$ cat src/rtl/bfp_block_controller_pkg.sv
// Shared constants, state encoding and helper functions for the
// block-floating-point block controller and its divider.
package bfp_block_controller_pkg;

    localparam int DATA_W     = 32;
    localparam int SF_W       = 12;
    localparam int BLOCK_SIZE = 1024;
    localparam int MAX_Q      = 2047;
    localparam int MAX_SF     = 4095;
    localparam int ADDR_W     = $clog2(BLOCK_SIZE);
    // Dividend is peak + (MAX_Q-1), which needs one bit more than a sample.
    localparam int DIV_W      = DATA_W + 1;

    typedef enum logic [1:0] {
        FILL  = 2'd0,
        DIV   = 2'd1,
        DRAIN = 2'd2
    } bfp_ctrl_state_t;

    // Magnitude as an unsigned DATA_W value, so the most negative sample
    // maps to 2^(DATA_W-1) instead of overflowing.
    function automatic logic [DATA_W-1:0] abs_mag(input logic [DATA_W-1:0] x);
        if (x[DATA_W-1]) begin
            abs_mag = ~x + {{(DATA_W-1){1'b0}}, 1'b1};
        end else begin
            abs_mag = x;
        end
    endfunction

    // Clamp the rounded-up quotient into the legal range [1, MAX_SF].
    function automatic logic [SF_W-1:0] sf_from_quotient(input logic [DIV_W-1:0] q);
        if (q == {DIV_W{1'b0}}) begin
            sf_from_quotient = SF_W'(1);
        end else if (q > DIV_W'(MAX_SF)) begin
            sf_from_quotient = SF_W'(MAX_SF);
        end else begin
            sf_from_quotient = q[SF_W-1:0];
        end
    endfunction

endpackage

$ cat src/rtl/bfp_block_controller_seq_divider.sv
// Sequential restoring divider, one quotient bit per step.
// Ports: clk, rst_n (async active-low), start (ignored while busy),
//        dividend[N], divisor[M], busy, done (one-cycle pulse),
//        quotient[N] (registered, valid with done and held afterwards).
// Done is seen N-1 cycles after the start cycle (N cycles counting the
// start cycle itself): the start edge performs the first two steps.
module seq_divider #(
    parameter int N = 33,
    parameter int M = 12
) (
    input  logic         clk,
    input  logic         rst_n,
    input  logic         start,
    input  logic [N-1:0] dividend,
    input  logic [M-1:0] divisor,
    output logic         busy,
    output logic         done,
    output logic [N-1:0] quotient
);

    localparam int CNT_W = $clog2(N + 1);

    logic [N-1:0]     dq_r;
    logic [M-1:0]     rem_r;
    logic [M-1:0]     dvs_r;
    logic [CNT_W-1:0] cnt_r;
    logic             busy_r;
    logic             done_r;
    logic [M+N-1:0]   first_s;
    logic [M+N-1:0]   second_s;
    logic [M+N-1:0]   iter_s;

    // One restoring step: shift the next dividend bit into the remainder,
    // subtract if it fits, and shift the quotient bit into the LSB of dq.
    function automatic logic [M+N-1:0] div_step(input logic [M-1:0] rem,
                                                input logic [N-1:0] dq,
                                                input logic [M-1:0] dvs);
        logic [M:0] trial;
        logic [M:0] diff;
        logic       qbit;
        trial = {rem, dq[N-1]};
        if (trial >= {1'b0, dvs}) begin
            diff = trial - {1'b0, dvs};
            qbit = 1'b1;
        end else begin
            diff = trial;
            qbit = 1'b0;
        end
        div_step = {diff[M-1:0], dq[N-2:0], qbit};
    endfunction

    // Step values for the start edge (two steps) and for each busy edge.
    always_comb begin
        first_s  = div_step({M{1'b0}}, dividend, divisor);
        second_s = div_step(first_s[M+N-1:N], first_s[N-1:0], divisor);
        iter_s   = div_step(rem_r, dq_r, dvs_r);
    end

    // Divider state: load on start, iterate while busy, pulse done at the end.
    always_ff @(posedge clk or negedge rst_n) begin
        if (!rst_n) begin
            dq_r   <= {N{1'b0}};
            rem_r  <= {M{1'b0}};
            dvs_r  <= {M{1'b0}};
            cnt_r  <= {CNT_W{1'b0}};
            busy_r <= 1'b0;
            done_r <= 1'b0;
        end else if (start && !busy_r) begin
            rem_r  <= second_s[M+N-1:N];
            dq_r   <= second_s[N-1:0];
            dvs_r  <= divisor;
            cnt_r  <= CNT_W'(N - 2);
            busy_r <= 1'b1;
            done_r <= 1'b0;
        end else if (busy_r) begin
            rem_r <= iter_s[M+N-1:N];
            dq_r  <= iter_s[N-1:0];
            cnt_r <= cnt_r - CNT_W'(1);
            if (cnt_r == CNT_W'(1)) begin
                busy_r <= 1'b0;
                done_r <= 1'b1;
            end else begin
                done_r <= 1'b0;
            end
        end else begin
            done_r <= 1'b0;
        end
    end

    assign busy     = busy_r;
    assign done     = done_r;
    assign quotient = dq_r;

endmodule

$ cat src/rtl/bfp_block_controller.sv
// Block-floating-point block controller: FILL writes a block into an external
// RAM while tracking peak magnitude, DIV computes sf = ceil(peak/MAX_Q)
// clamped to [1, MAX_SF], DRAIN reads the block out to the quantiser.
// Ports: clk, rst_n; input stream in_valid/in_ready/in_data; RAM write port
//        buf_wr_en/addr/data; RAM read port buf_rd_en/addr (1-cycle latency);
//        dn_ready credit; q_valid/q_first/q_last qualify RAM output data;
//        sf/sf_valid scaling factor; block_done pulse with the last sample.
module bfp_block_controller
    import bfp_block_controller_pkg::*;
(
    input  logic                     clk,
    input  logic                     rst_n,
    input  logic                     in_valid,
    output logic                     in_ready,
    input  logic signed [DATA_W-1:0] in_data,
    output logic                     buf_wr_en,
    output logic [ADDR_W-1:0]        buf_wr_addr,
    output logic [DATA_W-1:0]        buf_wr_data,
    output logic                     buf_rd_en,
    output logic [ADDR_W-1:0]        buf_rd_addr,
    input  logic                     dn_ready,
    output logic                     q_valid,
    output logic                     q_first,
    output logic                     q_last,
    output logic [SF_W-1:0]          sf,
    output logic                     sf_valid,
    output logic                     block_done
);

    localparam logic [ADDR_W-1:0] LAST_ADDR = ADDR_W'(BLOCK_SIZE - 1);

    bfp_ctrl_state_t   state_r;
    bfp_ctrl_state_t   next_state_s;
    logic [ADDR_W-1:0] wr_cnt_r;
    logic [ADDR_W-1:0] rd_cnt_r;
    logic [DATA_W-1:0] peak_r;
    logic [DATA_W-1:0] mag_s;
    logic [SF_W-1:0]   sf_r;
    logic              sf_valid_r;
    logic              in_ready_r;
    logic              rd_done_r;
    logic              q_valid_r;
    logic              q_first_r;
    logic              q_last_r;
    logic              block_done_r;
    logic              accept_s;
    logic              wr_last_s;
    logic              rd_en_s;
    logic              drain_end_s;
    logic              div_start_s;
    logic              div_busy_s;
    logic              div_done_s;
    logic [DIV_W-1:0]  dividend_s;
    logic [DIV_W-1:0]  quotient_s;

    assign accept_s    = in_valid & in_ready_r;
    assign wr_last_s   = accept_s && (wr_cnt_r == LAST_ADDR);
    // rd_done_r blocks further reads once the last address has been issued.
    assign rd_en_s     = (state_r == DRAIN) && dn_ready && !rd_done_r;
    assign drain_end_s = (state_r == DRAIN) && q_valid_r && q_last_r;
    // Start once on DIV entry; done is a single pulse, so it also guards
    // against a second start in the cycle the result arrives.
    assign div_start_s = (state_r == DIV) && !div_busy_s && !div_done_s;
    assign mag_s       = abs_mag(in_data);
    // Adding MAX_Q-1 before a truncating divide gives the ceiling.
    assign dividend_s  = {1'b0, peak_r} + DIV_W'(MAX_Q - 1);

    seq_divider #(
        .N (DIV_W),
        .M (SF_W)
    ) u_div (
        .clk      (clk),
        .rst_n    (rst_n),
        .start    (div_start_s),
        .dividend (dividend_s),
        .divisor  (SF_W'(MAX_Q)),
        .busy     (div_busy_s),
        .done     (div_done_s),
        .quotient (quotient_s)
    );

    // Phase sequencing.
    always_comb begin
        next_state_s = state_r;
        case (state_r)
            FILL: begin
                if (wr_last_s) begin
                    next_state_s = DIV;
                end else begin
                    next_state_s = FILL;
                end
            end
            DIV: begin
                if (div_done_s) begin
                    next_state_s = DRAIN;
                end else begin
                    next_state_s = DIV;
                end
            end
            DRAIN: begin
                if (drain_end_s) begin
                    next_state_s = FILL;
                end else begin
                    next_state_s = DRAIN;
                end
            end
            default: next_state_s = FILL;
        endcase
    end

    // State, counters, peak and scaling factor.
    always_ff @(posedge clk or negedge rst_n) begin
        if (!rst_n) begin
            state_r    <= FILL;
            in_ready_r <= 1'b0;
            wr_cnt_r   <= {ADDR_W{1'b0}};
            rd_cnt_r   <= {ADDR_W{1'b0}};
            rd_done_r  <= 1'b0;
            peak_r     <= {DATA_W{1'b0}};
            sf_r       <= {SF_W{1'b0}};
            sf_valid_r <= 1'b0;
        end else begin
            state_r <= next_state_s;
            // Registered so it stays low during reset and rises one cycle later.
            in_ready_r <= (next_state_s == FILL);
            if (accept_s) begin
                wr_cnt_r <= wr_cnt_r + ADDR_W'(1);
            end
            if (drain_end_s) begin
                peak_r <= {DATA_W{1'b0}};
            end else if (accept_s && (mag_s > peak_r)) begin
                peak_r <= mag_s;
            end
            if (rd_en_s) begin
                rd_cnt_r <= rd_cnt_r + ADDR_W'(1);
            end
            if (drain_end_s) begin
                rd_done_r <= 1'b0;
            end else if (rd_en_s && (rd_cnt_r == LAST_ADDR)) begin
                rd_done_r <= 1'b1;
            end
            // sf is kept after the drain until the next block overwrites it.
            if ((state_r == DIV) && div_done_s) begin
                sf_r       <= sf_from_quotient(quotient_s);
                sf_valid_r <= 1'b1;
            end else if (drain_end_s) begin
                sf_valid_r <= 1'b0;
            end
        end
    end

    // Output qualifiers aligned with the RAM's one-cycle read latency.
    always_ff @(posedge clk or negedge rst_n) begin
        if (!rst_n) begin
            q_valid_r    <= 1'b0;
            q_first_r    <= 1'b0;
            q_last_r     <= 1'b0;
            block_done_r <= 1'b0;
        end else begin
            q_valid_r    <= rd_en_s;
            q_first_r    <= rd_en_s && (rd_cnt_r == {ADDR_W{1'b0}});
            q_last_r     <= rd_en_s && (rd_cnt_r == LAST_ADDR);
            block_done_r <= rd_en_s && (rd_cnt_r == LAST_ADDR);
        end
    end

    assign in_ready    = in_ready_r;
    assign buf_wr_en   = accept_s;
    assign buf_wr_addr = wr_cnt_r;
    assign buf_wr_data = accept_s ? in_data : {DATA_W{1'b0}};
    assign buf_rd_en   = rd_en_s;
    assign buf_rd_addr = rd_cnt_r;
    assign q_valid     = q_valid_r;
    assign q_first     = q_first_r;
    assign q_last      = q_last_r;
    assign sf          = sf_r;
    assign sf_valid    = sf_valid_r;
    assign block_done  = block_done_r;

endmodule

$ cat config.mk
export PLATFORM = asap7
export DESIGN_NAME = bfp_block_controller
export DESIGN_NICKNAME = d
export VERILOG_FILES = /design/src/rtl/bfp_block_controller_pkg.sv /design/src/rtl/bfp_block_controller_seq_divider.sv /design/src/rtl/bfp_block_controller.sv
export SDC_FILE = /design/constraint.sdc
export NUM_CORES = 1
export LEC_CHECK = 0
export ABC_AREA = 1
export BUFFER_PORTS_ARGS = -buffer_cell BUFx2_ASAP7_75t_R
export CAP_MARGIN = 40
export CORE_MARGIN = 1
export CORE_UTILIZATION = 35
export CORNER = TC
export CTS_CLUSTER_DIAMETER = 20
export DETAILED_ROUTE_END_ITERATION = 8
export GPL_TIMING_DRIVEN = 1
export PLACE_DENSITY_LB_ADDON = 0.25
export SLEW_MARGIN = 20
export SYNTH_ARGS = -nofsm -noshare
export SYNTH_HDL_FRONTEND = slang
export SYNTH_SLANG_ARGS = --single-unit
$ cat constraint.sdc
# times in ps, capacitances in fF
create_clock -name clk -period 530 [get_ports clk]
set_input_delay 79.5 -clock clk [delete_from_list [all_inputs] [get_ports clk]]
set_output_delay 79.5 -clock clk [all_outputs]
set_load 2 [all_outputs]
# After elaboration in Yosys (flattened, before gate mapping)
# Cells that the tools add are included.
# op_classes
n_reduce_logical,23
mux,32
n_addsub,8
order_cmp,5
bitwise,2
n_eq_ne,5
# op_table
op,n
32-bit 2-to-1 mux,4
12-bit 2-to-1 mux,7
33-bit 2-to-1 mux,2
"32-bit by 11-bit adder with 33-bit output, second input constant",1
"33-bit by 12-bit greater-than comparator with 1-bit output, second input constant",1
33-bit logical NOT,1
"32-bit by 1-bit adder with 32-bit output, second input constant",1
32-bit greater-than comparator,1
32-bit inverter,1
"10-bit by 1-bit adder with 10-bit output, second input constant",2
"10-bit equality test, second input constant",2
1-bit 2-to-1 mux,14
13-bit by 11-bit greater-or-equal comparator with 1-bit output,1
"13-bit by 11-bit greater-or-equal comparator with 1-bit output, second input constant",1
1-bit logical AND,12
6-bit 2-to-1 mux,2
"1-bit by 11-bit subtractor with 12-bit output, second input constant",1
12-bit by 11-bit subtractor with 12-bit output,1
"12-bit by 11-bit subtractor with 12-bit output, second input constant",1
"1-bit by 11-bit greater-or-equal comparator with 1-bit output, second input constant",1
10-bit logical NOT,1
2-bit nonzero test,4
"6-bit by 1-bit equality test with 1-bit output, second input constant",1
2-bit case mux with 3 select lines,1
7 further kinds,11
# word_totals
inputBits,36
elab_cells,92
regBits,126

# Logic depth before layout (Yosys ltp)
# Gate-level depths: netlist of the first run.
# depth
depth_word,7
depth_mapped,19
depth_no_buf,17

# Modules after synthesis
# A second synthesis of the first run with hierarchy kept.
# hier_totals
hier_cells,1324
area_unflattened_um2,165.760
# modules_own_cells
mod,cells_per_inst,seq_area_each_um2,n_inst,area_each_um2
bfp_block_controller,911,27.294,1,108.490
seq_divider,413,24.640,1,57.270

# Least setup slack after synthesis of the first run
# No wires, ideal clock.
# synth_timing
path_type,input port to flip-flop
start,input port in_data[31]
end,register peak_r[25]
path_slack_ps,45.0
path_buffers,3
path_stages,19
arrival_time_ps,456.5
path_cell_list,BUFx6f -> INVx3 -> BUFx6f -> AOI21x1 -> NOR3x2 -> NAND2x2 -> NOR2x2 -> NOR2x1 -> OAI21x1 -> NAND2x1 -> OAI21x1 -> NOR2x2 -> NAND2x1 -> NOR2x1 -> OAI21x1 -> AOI21x1 -> BUFx6f -> NAND2x1 -> AOI21x1
# synth_between
elab_chain_cells,6
word_cells_on_any_way,8
cone_classes,1 x add/sub; 1 x order compare; 3 x mux; 1 x bitwise; 2 x reduce/logical
# synth_rtl
element,line,rtl
"start, declared",bfp_block_controller.sv:15,"input logic signed [DATA_W-1:0] in_data,"
32-bit inverter,bfp_block_controller_pkg.sv:24,"abs_mag = ~x + {{(DATA_W-1){1'b0}}, 1'b1};"
32-bit by 1-bit adder with 32-bit output,bfp_block_controller_pkg.sv:24,
32-bit 2-to-1 mux (*),bfp_block_controller_pkg.sv:23,if (x[DATA_W-1]) begin
32-bit greater-than comparator,bfp_block_controller.sv:131,end else if (accept_s && (mag_s > peak_r)) begin
1-bit logical AND,bfp_block_controller.sv:131,
2-bit nonzero test (no source line),-,
"end signal, assigned",bfp_block_controller.sv:119,peak_r <= {DATA_W{1'b0}};
"end signal, assigned",bfp_block_controller.sv:130,peak_r <= {DATA_W{1'b0}};
"end signal, assigned",bfp_block_controller.sv:132,peak_r <= mag_s;
"end, declared",bfp_block_controller.sv:36,logic [DATA_W-1:0] peak_r;
# Every way passes the cells marked *; elsewhere a longest branch is shown, timed or not. The select of a mux whose other input is x is not followed.
# A chain may end at the register's enable or synchronous reset.

# Worst setup path after layout of the first run
# layout_timing
start,register peak_r[2]
end,"register u_div.dq_r[29], in the netlist u_div.quotient[29]"
# layout_between
elab_chain_cells,2
# layout_rtl
element,line,rtl
32-bit by 11-bit adder with 33-bit output,bfp_block_controller.sv:66,"assign dividend_s = {1'b0, peak_r} + DIV_W'(MAX_Q - 1);"
33-bit 2-to-1 mux,bfp_block_controller_seq_divider.sv:68,end else if (start && !busy_r) begin
"end signal, assigned",bfp_block_controller_seq_divider.sv:62,dq_r <= {N{1'b0}};
"end signal, assigned",bfp_block_controller_seq_divider.sv:70,dq_r <= second_s[N-1:0];
"end signal, assigned",bfp_block_controller_seq_divider.sv:77,dq_r <= iter_s[N-1:0];
"end, declared",bfp_block_controller_seq_divider.sv:23,logic [N-1:0] dq_r;
# No other way between the ends.

==> results_dict.tcl, run 1 <==
set metrics [dict create \
    rows 76 \
    relSlewSlack 0.364 \
    final_area_um2 174 \
    setup_viol 0 \
    p_int_uw 406 \
    cts.hold.buffers_added 1 \
    post-cts-setup-buffer-count 0 \
    grt_pass1_vias 9692 \
    grt_use_total 0.0735 \
    vias 10452 \
    leakage_nw 139 \
    viasPerCell 6.58 \
    worstHoldPathType "in2async" \
    critPathRequiredTime_ps 595 \
    fp.dieW_um 22.7 \
    drive_gt1_frac 0.219 \
    outcome "complete, no violations" \
    ys_seq_area_frac 0.317 \
    portBuffers 107 \
    drv_cap 0 \
    combPwrFrac 0.225 \
    grt_overflow_total 0 \
    rsz0062_at_grt "false" \
    yosys_warnings 1 \
    die_y_um 22.7 \
    multi_input_area_um2 90.6 \
    insertion_delay_ps 85 \
    postSynthAreaPerCell_um2 0.127 \
    drt-m2-wl_um 1370 \
    power_switching_uw 225 \
    cts_buffers 17 \
    route.m4.wl_um 190 \
    ir_drop_mv 2.12 \
    netlist_area_um2 151 \
    start_kind "register" \
    seq_power_share 0.319 \
    first_iter_violations 172 \
    hold_viol 0 \
    io_pins 108 \
    fillers 2183 \
    power_uw 631 \
    worst_slew_pin_slew_ps 203 \
    dp_slack_ps 2.87 \
    crit_fanout 8 \
    fmax_mhz 2080 \
    ff_latch_area_um2 47.8 \
    area_delta_synth_final_pct 15.2 \
    syn_inst 1188 \
    drv_slew 0 \
    placedCellCount 1556 \
    cts-resized-gates 0 \
    placed_area_um2 168 \
    tns_ps 0 \
    start_util 0.355 \
    finalCritPeriodShare 0.906 \
    ys_seq_elements 126 \
    dieArea_um2 518 \
    htreeDepth 4 \
    cts_tree "done" \
    clk_pin_slew_worst_paths_ps 16 \
    fin_skew_ps 6.05 \
    dp_hpwl_um 2480 \
    ant_nets 0 \
    drc 0 \
    clockPowerShare 0.456 \
    grt_max_degree 70 \
    ff2ff_path_depth 12 \
    synth.distinct_cells 40 \
    r2r_end "u_div.quotient[29]" \
    r2r_start "peak_r[2]" \
    wl_m3_um 1460 \
    gp_congestion 0.566 \
    worstPathArrival_ps 545 \
    instances_no_fill 1589 \
    critPathCaptureType "register" \
    swShare 0.356 \
    powerDensity_nw_per_um2 3640 \
    clock_sinks 126 \
    drt_first_pass_iters 4 \
    finalNetCount 1461 \
    wl_per_cell_um 1.94 \
    clockBufferDepth 2 \
    critical_path_class "reg2reg" \
    core-area_um2 424 \
    grt_pass1_wl_um 4910 \
    finalCriticalPeriod_ps 480 \
    finalWorstSetupSlack_ps 49.8 \
    reg2reg_slack_ps 50 \
    wirelength_um 3080 \
    diodes 0 \
    clock-root-buffer "BUFx4" \
]
[cells by family after synthesis]
kind of cell	after synthesis	share of synthesized area
adders and majority gates	7	0.00658
AOI/OAI and AO/OA	266	0.206
and+or+nand+nor	488	0.318
DFF	126	0.317
xor gates and xnor gates	67	0.0713
buffers and inverters	233	0.0812
other	1	0.000290
[final cells by class]
| cell class | instances | area share |
|---|---|---|
| Multi-Input combinational cell | 828 | 0.522 |
| Clock inverter | 13 | 0.0121 |
| Clock buffer | 19 | 0.0210 |
| Timing Repair Buffer | 139 | 0.0648 |
| Sequential cell | 126 | 0.275 |
| Inverter | 186 | 0.0471 |
| Tap cell | 152 | 0.0255 |
| Tie cell | 126 | 0.0318 |
[worst max-delay path by stage]
stage                start                 end  slack [ps]
2_1_floorplan  in_data[31]          peak_r[25]          45
3_3_place_gp    in_data[4]           peak_r[3]           9
3_5_place_dp    in_data[4]           peak_r[2]           3
4_1_cts          peak_r[2]  u_div.quotient[29]          45
5_1_grt          peak_r[2]  u_div.quotient[29]          20
6_report         peak_r[2]  u_div.quotient[29]          50
[state kept, by name, indices dropped and copies added (netlist names)]
name and flops:
peak_r 32, u_div.done 1, block_done 1, u_div.busy 1, u_div.dvs_r 1, q_valid 1, sf 12, in_ready 1
u_div.cnt_r 6, u_div.quotient 33, state_r 2, buf_wr_addr 10, buf_rd_addr 10, rd_done_r 1, q_first 1, sf_valid 1
u_div.rem_r 12
[through the flow]
stage | utilization | hold WS [ps]
finish | 0.409 | 15.6
global route | 0.409 | 9.24
CTS | 0.409 | 13.8
detailed placement | 0.395 | 59.4
global placement | 0.394 | 59.2
floorplan | - | 56.5
[layout by cell type, fill, tap and decap left out, drive strengths merged, types with 4 or more instances in the layout]
cell and instances:
AOI221 5, TIEHI 126, AND2 38, CKINVDC 4, OR3 6, NOR3 14
OAI22 11, AND5 4, BUF 158, INV 195, AND4 10, XNOR2 6
DFFASRHQN 126, OR2 4, AO22 9, NOR2 170, NAND3 38, XOR2 61
AOI22 19, AO21 49, MAJ 6, AO32 7, AND3 40, NAND2 155
OAI21 71, AOI21 75, OR4 8, AO221 5, OA21 13
[metal layers]
metal	vias to the layer above	GRT usage	share of wire
M5	0	0.0136	0.018
M6	0	0	0
M1	4177	-	-
M7	-	0	0
M2	5855	0.186	0.44
M4	50	0.0176	0.062
M3	370	0.142	0.48
[power groups by stage]
stage	combinational (mW)	sequential [mW]	clock [mW]
global placement	0.141	0.206	0
floorplan	0.107	0.205	0
detailed placement	0.142	0.206	0
finish	0.142	0.201	0.288
global route	0.150	0.202	0.302
CTS	0.143	0.202	0.292
[synthesized netlist by cell type]
cell / instances / area share
INVx1: 184 / 0.053
NOR2x1: 164 / 0.095
NAND2x1: 153 / 0.089
DFFASRHQNx1: 126 / 0.32
AOI21x1: 75 / 0.058
OAI21x1: 71 / 0.055
XOR2x2: 61 / 0.065
AO21x1: 49 / 0.028
AND3x1: 40 / 0.023
AND2x2: 38 / 0.022
BUFx2: 38 / 0.018
NAND3x1: 36 / 0.038
AOI22x1: 19 / 0.018
OA21x2: 13 / 0.0088
NOR3x1: 12 / 0.013
OAI22x1: 11 / 0.011
AND4x1: 10 / 0.0068
AO22x1: 9 / 0.0078
BUFx6f: 8 / 0.0077
OR4x1: 8 / 0.0054
AO32x1: 7 / 0.0054
MAJx2: 6 / 0.0052
NOR2x2: 6 / 0.0058
OR3x1: 6 / 0.0035
XNOR2x2: 6 / 0.0064
AO221x1: 5 / 0.0048
AOI221x1: 5 / 0.0068
AND5x1: 4 / 0.0031
OR2x2: 4 / 0.0023
NAND2x2: 2 / 0.0019
NAND3x2: 2 / 0.0039
NOR3x2: 2 / 0.0039
BUFx4f: 1 / 0.00077
FAx1: 1 / 0.0014
INVx2: 1 / 0.00039
INVx3: 1 / 0.00048
OA211x2: 1 / 0.00077
OA22x2: 1 / 0.00097
OR5x1: 1 / 0.00077
TIEHIx1: 1 / 0.00029
[worst max-delay path, cell delays in order (launching register included)]
cell         delay (ps)
DFFASRHQNx1          72
NAND2x1              24
NOR2x1               21
AND3x1               33
NAND2x1              20
OR4x1                51
OAI21x1              32
NOR3x1               30
NAND3x1              42
NOR2x2               37
NAND2x1              44
OA21x2               33
AO21x1               18
Note: power is estimated with default switching activity, not from simulation.
==> run 2, diff against run 1 <==
CAP_MARGIN = default   (was 40)
CTS_BUF_LIST = BUFx16f_ASAP7_75t_R   (was default)
==> results_dict.tcl, run 2 (synthesized netlist as in run 1, its figures left out) <==
set metrics [dict create \
    drt_first_pass_iters 4 \
    finalCriticalPeriod_ps 486 \
    route.m4.wl_um 198 \
    cts-resized-gates 0 \
    ir_drop_mv 2.08 \
    finalCritPeriodShare 0.916 \
    placedCellCount 1555 \
    wl_m3_um 1480 \
    post-cts-setup-buffer-count 0 \
    outcome "complete, no violations" \
    clockBufferDepth 2 \
    fmax_mhz 2060 \
    io_pins 108 \
    leakage_nw 141 \
    vias 10428 \
    critPathRequiredTime_ps 569 \
    fillers 2158 \
    critical_path_class "reg2reg" \
    cts_buffers 17 \
    rows 76 \
    portBuffers 107 \
    die_y_um 22.7 \
    relSlewSlack 0.298 \
    insertion_delay_ps 61 \
    cts.hold.buffers_added 0 \
    crit_chain "NAND2x1 -> NOR2x1 -> AND3x1 -> NAND2x1 -> OR4x1 -> OAI21x1 -> NOR3x1 -> NAND3x1 -> NOR2x2 -> NAND2x1 -> OA21x2 -> AO21x1" \
    area_delta_synth_final_pct 16.3 \
    grt_pass1_vias 9714 \
    tns_ps 0 \
    htreeDepth 4 \
    setup_viol 0 \
    critPathMostFrequentCell "NAND2x1" \
    crit_family "simple AND/OR/NAND/NOR gates" \
    cts_tree "done" \
    critPathMaxStageDelay_ps 72 \
    grt_use_total 0.0741 \
    drc 0 \
    worst_slew_pin_slew_ps 225 \
    worstPathArrival_ps 524 \
    power_uw 725 \
    slowest_stage "DFFASRHQNx1" \
    dieArea_um2 518 \
    clock_sinks 126 \
    ant_nets 0 \
    powerDensity_nw_per_um2 4140 \
    gp_congestion 0.566 \
    grt_pass1_wl_um 4950 \
    instances_no_fill 1587 \
    fp.dieW_um 22.7 \
    final_common_cell "INVx1" \
    drv_slew 0 \
    rsz0062_at_grt "false" \
    start_util 0.355 \
    grt_overflow_total 0 \
    diodes 0 \
    drv_cap 0 \
    finalNetCount 1459 \
    first_iter_violations 215 \
    crit_fanout 8 \
    wirelength_um 3090 \
    critPathCaptureType "register" \
    hold_viol 0 \
    core-area_um2 424 \
    fin_skew_ps 7.35 \
    clock-root-buffer "BUFx16f" \
    clk_pin_slew_worst_paths_ps 12 \
    viasPerCell 6.57 \
    largest_reg_flops 33 \
    crit_buf_inv 0 \
    dp_hpwl_um 2480 \
    start_kind "register" \
    wl_per_cell_um 1.95 \
    grt_max_degree 70 \
    worstHoldPathType "in2async" \
    drive_gt1_frac 0.217 \
    mostFrequentLayoutCells "INVx1 (185), NOR2x1 (164), NAND2x1 (153), DFFASRHQNx1 (126), TIEHIx1 (126)" \
    drt-m2-wl_um 1360 \
]
-- run 2: changes by cell type in the layout (fill, tap and decap cells not counted) --
cell / change
BUFx10: -17
BUFx16f: +16
BUFx2: -2
BUFx4: -1
CKINVDCx5p33: +1
INVx1: +1
INVx2: +3
INVx3: -3
INVx4: +1
INVx6: -1
-- run 2: power breakdown --
group          internal, mW  switching, mW
Combinational        0.0555         0.0853
Clock                 0.233          0.149
Sequential            0.195        0.00717
-- run 2: layout make-up --
class	instances	area, um2	area share
Multi-Input combinational cell	828	90.6	0.517
Sequential cell	126	47.8	0.273
Timing Repair Buffer	137	10.8	0.0619
Inverter	186	8.18	0.0467
Tie cell	126	5.51	0.0315
Clock buffer	17	5.45	0.0311
Tap cell	152	4.43	0.0253
Clock inverter	15	2.39	0.0136
-- run 2: path summary, 6_finish.rpt --
kind,from,to,slack (ps),depth (start not counted)
hold reg to reg,sf[1],sf[1],59,1
max in group asynchronous,rst_n,u_div.quotient[31],358,2
min in group clk,dn_ready,q_valid,57,2
hold / removal,rst_n,buf_rd_addr[0],35,1
setup reg to reg,peak_r[2],u_div.quotient[29],44,12
setup / recovery,peak_r[2],u_div.quotient[29],44,12
-- run 2: metal layers --
metal | vias to the layer above | part of all wire | track usage
M7 | - | 0 | 0
M6 | 0 | 0 | 0
M5 | 0 | 0.017 | 0.0138
M4 | 54 | 0.064 | 0.0182
M3 | 397 | 0.48 | 0.143
M2 | 5804 | 0.44 | 0.188
M1 | 4173 | - | -
-- run 2: per-stage QoR --
stage	setup slack, ps	hold WS (ps)	util	area, um2
final	44.5	35.0	0.413	175
after global placement	9.00	59.2	0.394	167
after floorplan	45.0	56.5	-	156
after CTS	32.8	39.9	0.413	175
after detailed placement	2.78	59.1	0.394	167
after global routing	17.9	39.5	0.413	175
==> run 3, diff against run 2 <==
CORE_MARGIN = default   (was 1)
PLACE_DENSITY = 0.52   (was default)
PLACE_DENSITY_LB_ADDON = default   (was 0.25)
==> results_dict.tcl, run 3 (synthesized netlist as in run 1, its figures left out) <==
set metrics [dict create \
    dp_hpwl_um 2530 \
    post-cts-setup-buffer-count 0 \
    clk_pin_slew_worst_paths_ps 13 \
    cp-endpoint "u_div.quotient[29]" \
    fp.dieW_um 22.7 \
    wirelength_um 3190 \
    grt_use_total 0.0766 \
    powerDensity_nw_per_um2 4200 \
    grt_pass1_vias 9649 \
    insertion_delay_ps 68 \
    cts_tree "done" \
    portBuffers 107 \
    outcome "complete, no violations" \
    diodes 0 \
    fmax_mhz 2020 \
    crit_fanout 8 \
    crit_start "peak_r[2]" \
    die_y_um 22.7 \
    cts.hold.buffers_added 0 \
    dieArea_um2 518 \
    finalNetCount 1465 \
    clock_sinks 126 \
    critical_path_class "reg2reg" \
    ff2ff_path_depth 12 \
    mostFrequentLayoutCells "INVx1 (185), NOR2x1 (164), NAND2x1 (153), DFFASRHQNx1 (126), TIEHIx1 (126)" \
    drv_slew 0 \
    worstHoldPathType "in2async" \
    instances_no_fill 1593 \
    grt_pass1_wl_um 5050 \
    cts_buffers 17 \
    drv_cap 0 \
    finalCriticalPeriod_ps 494 \
    r2r_end "u_div.quotient[29]" \
    r2r_start "peak_r[2]" \
    first_iter_violations 186 \
    fin_skew_ps 13.6 \
    worst_slew_pin_slew_ps 194 \
    clockBufferDepth 2 \
    critPathCaptureType "register" \
    viasPerCell 6.51 \
    relSlewSlack 0.395 \
    io_pins 108 \
    reg2reg_slack_ps 36 \
    area_delta_synth_final_pct 16.7 \
    htreeDepth 4 \
    gp_congestion 0.563 \
    hold_viol 0 \
    placed_area_um2 168 \
    critPathRequiredTime_ps 568 \
    leakage_nw 142 \
    ir_drop_mv 2.36 \
    wl_per_cell_um 2.00 \
    finalCritPeriodShare 0.932 \
    drc 0 \
    rsz0062_at_grt "false" \
    setup_viol 0 \
    core-area_um2 424 \
    clock-root-buffer "BUFx16f" \
    ant_nets 0 \
    placedCellCount 1561 \
    worstPathArrival_ps 532 \
    grt_max_degree 51 \
    final_area_um2 176 \
    largest_reg_flops 33 \
    vias 10376 \
    final_common_cell "INVx1" \
    rows 76 \
    start_util 0.355 \
    drt_first_pass_iters 4 \
    cts-resized-gates 0 \
    grt_overflow_total 0 \
    drive_gt1_frac 0.221 \
    start_kind "register" \
]
run 3: worst min-delay path by stage:
stage	start	end	slack, ps	depth (start not counted)
2_1_floorplan	sf[0]	sf[0]	56	1
3_3_place_gp	sf[1]	sf[1]	59	1
3_5_place_dp	sf[7]	sf[7]	59	1
4_1_cts	rst_n	buf_rd_addr[7]	31	1
5_1_grt	rst_n	buf_rd_addr[7]	30	1
6_report	rst_n	q_first	26	1
run 3: final cells by class:
class / instances / area, um2
tie cells: 126 / 5.51
flip-flops and latches: 126 / 47.8
clock inverters: 15 / 2.61
multi-input cells: 828 / 90.6
inverters: 186 / 8.18
repair buffers: 143 / 11.3
well taps: 152 / 4.43
clock buffers: 17 / 5.45
fillers: 2234 / 249
run 3: report_power, final:
| group | leakage (nW) | internal (mW) | total [mW] | switching, mW |
|---|---|---|---|---|
| clock | 10.6 | 0.236 | 0.395 | 0.159 |
| sequential | 20.3 | 0.195 | 0.202 | 0.00722 |
| combinational | 111 | 0.0564 | 0.142 | 0.0851 |
run 3: critical path, cell delays in order (launching register included):
cell and delay (ps):
DFFASRHQNx1 72, NAND2x1 25, NOR2x1 22, AND3x1 34, NAND2x1 20, OR4x1 51
OAI21x1 32, NOR3x1 30, NAND3x1 42, NOR2x2 37, NAND2x1 44, OA21x2 33
AO21x1 18
run 3: per-layer routing:
metal / global-route usage / up-vias / part of all wire / wire length [um]
M2: 0.197 / 5807 / 0.46 / 1480
M6: 0 / 0 / 0 / 0
M4: 0.0195 / 57 / 0.053 / 169
M7: 0 / - / 0 / 0
M1: - / 4185 / - / -
M5: 0.0142 / 0 / 0.019 / 60
M3: 0.145 / 327 / 0.46 / 1480
run 3: through the flow:
stage	total power, mW	hold slack [ps]	worst slack, ps	TNS (ps)	util
2_1_floorplan	0.313	56.5	45.0	0	-
3_3_place_gp	0.349	59.0	4.53	0	0.395
3_5_place_dp	0.349	58.7	-1.15	-4.85	0.395
4_1_cts	0.746	31.2	37.5	0	0.414
5_1_grt	0.765	30.3	9.73	0	0.414
6_report	0.739	25.9	35.8	0	0.414
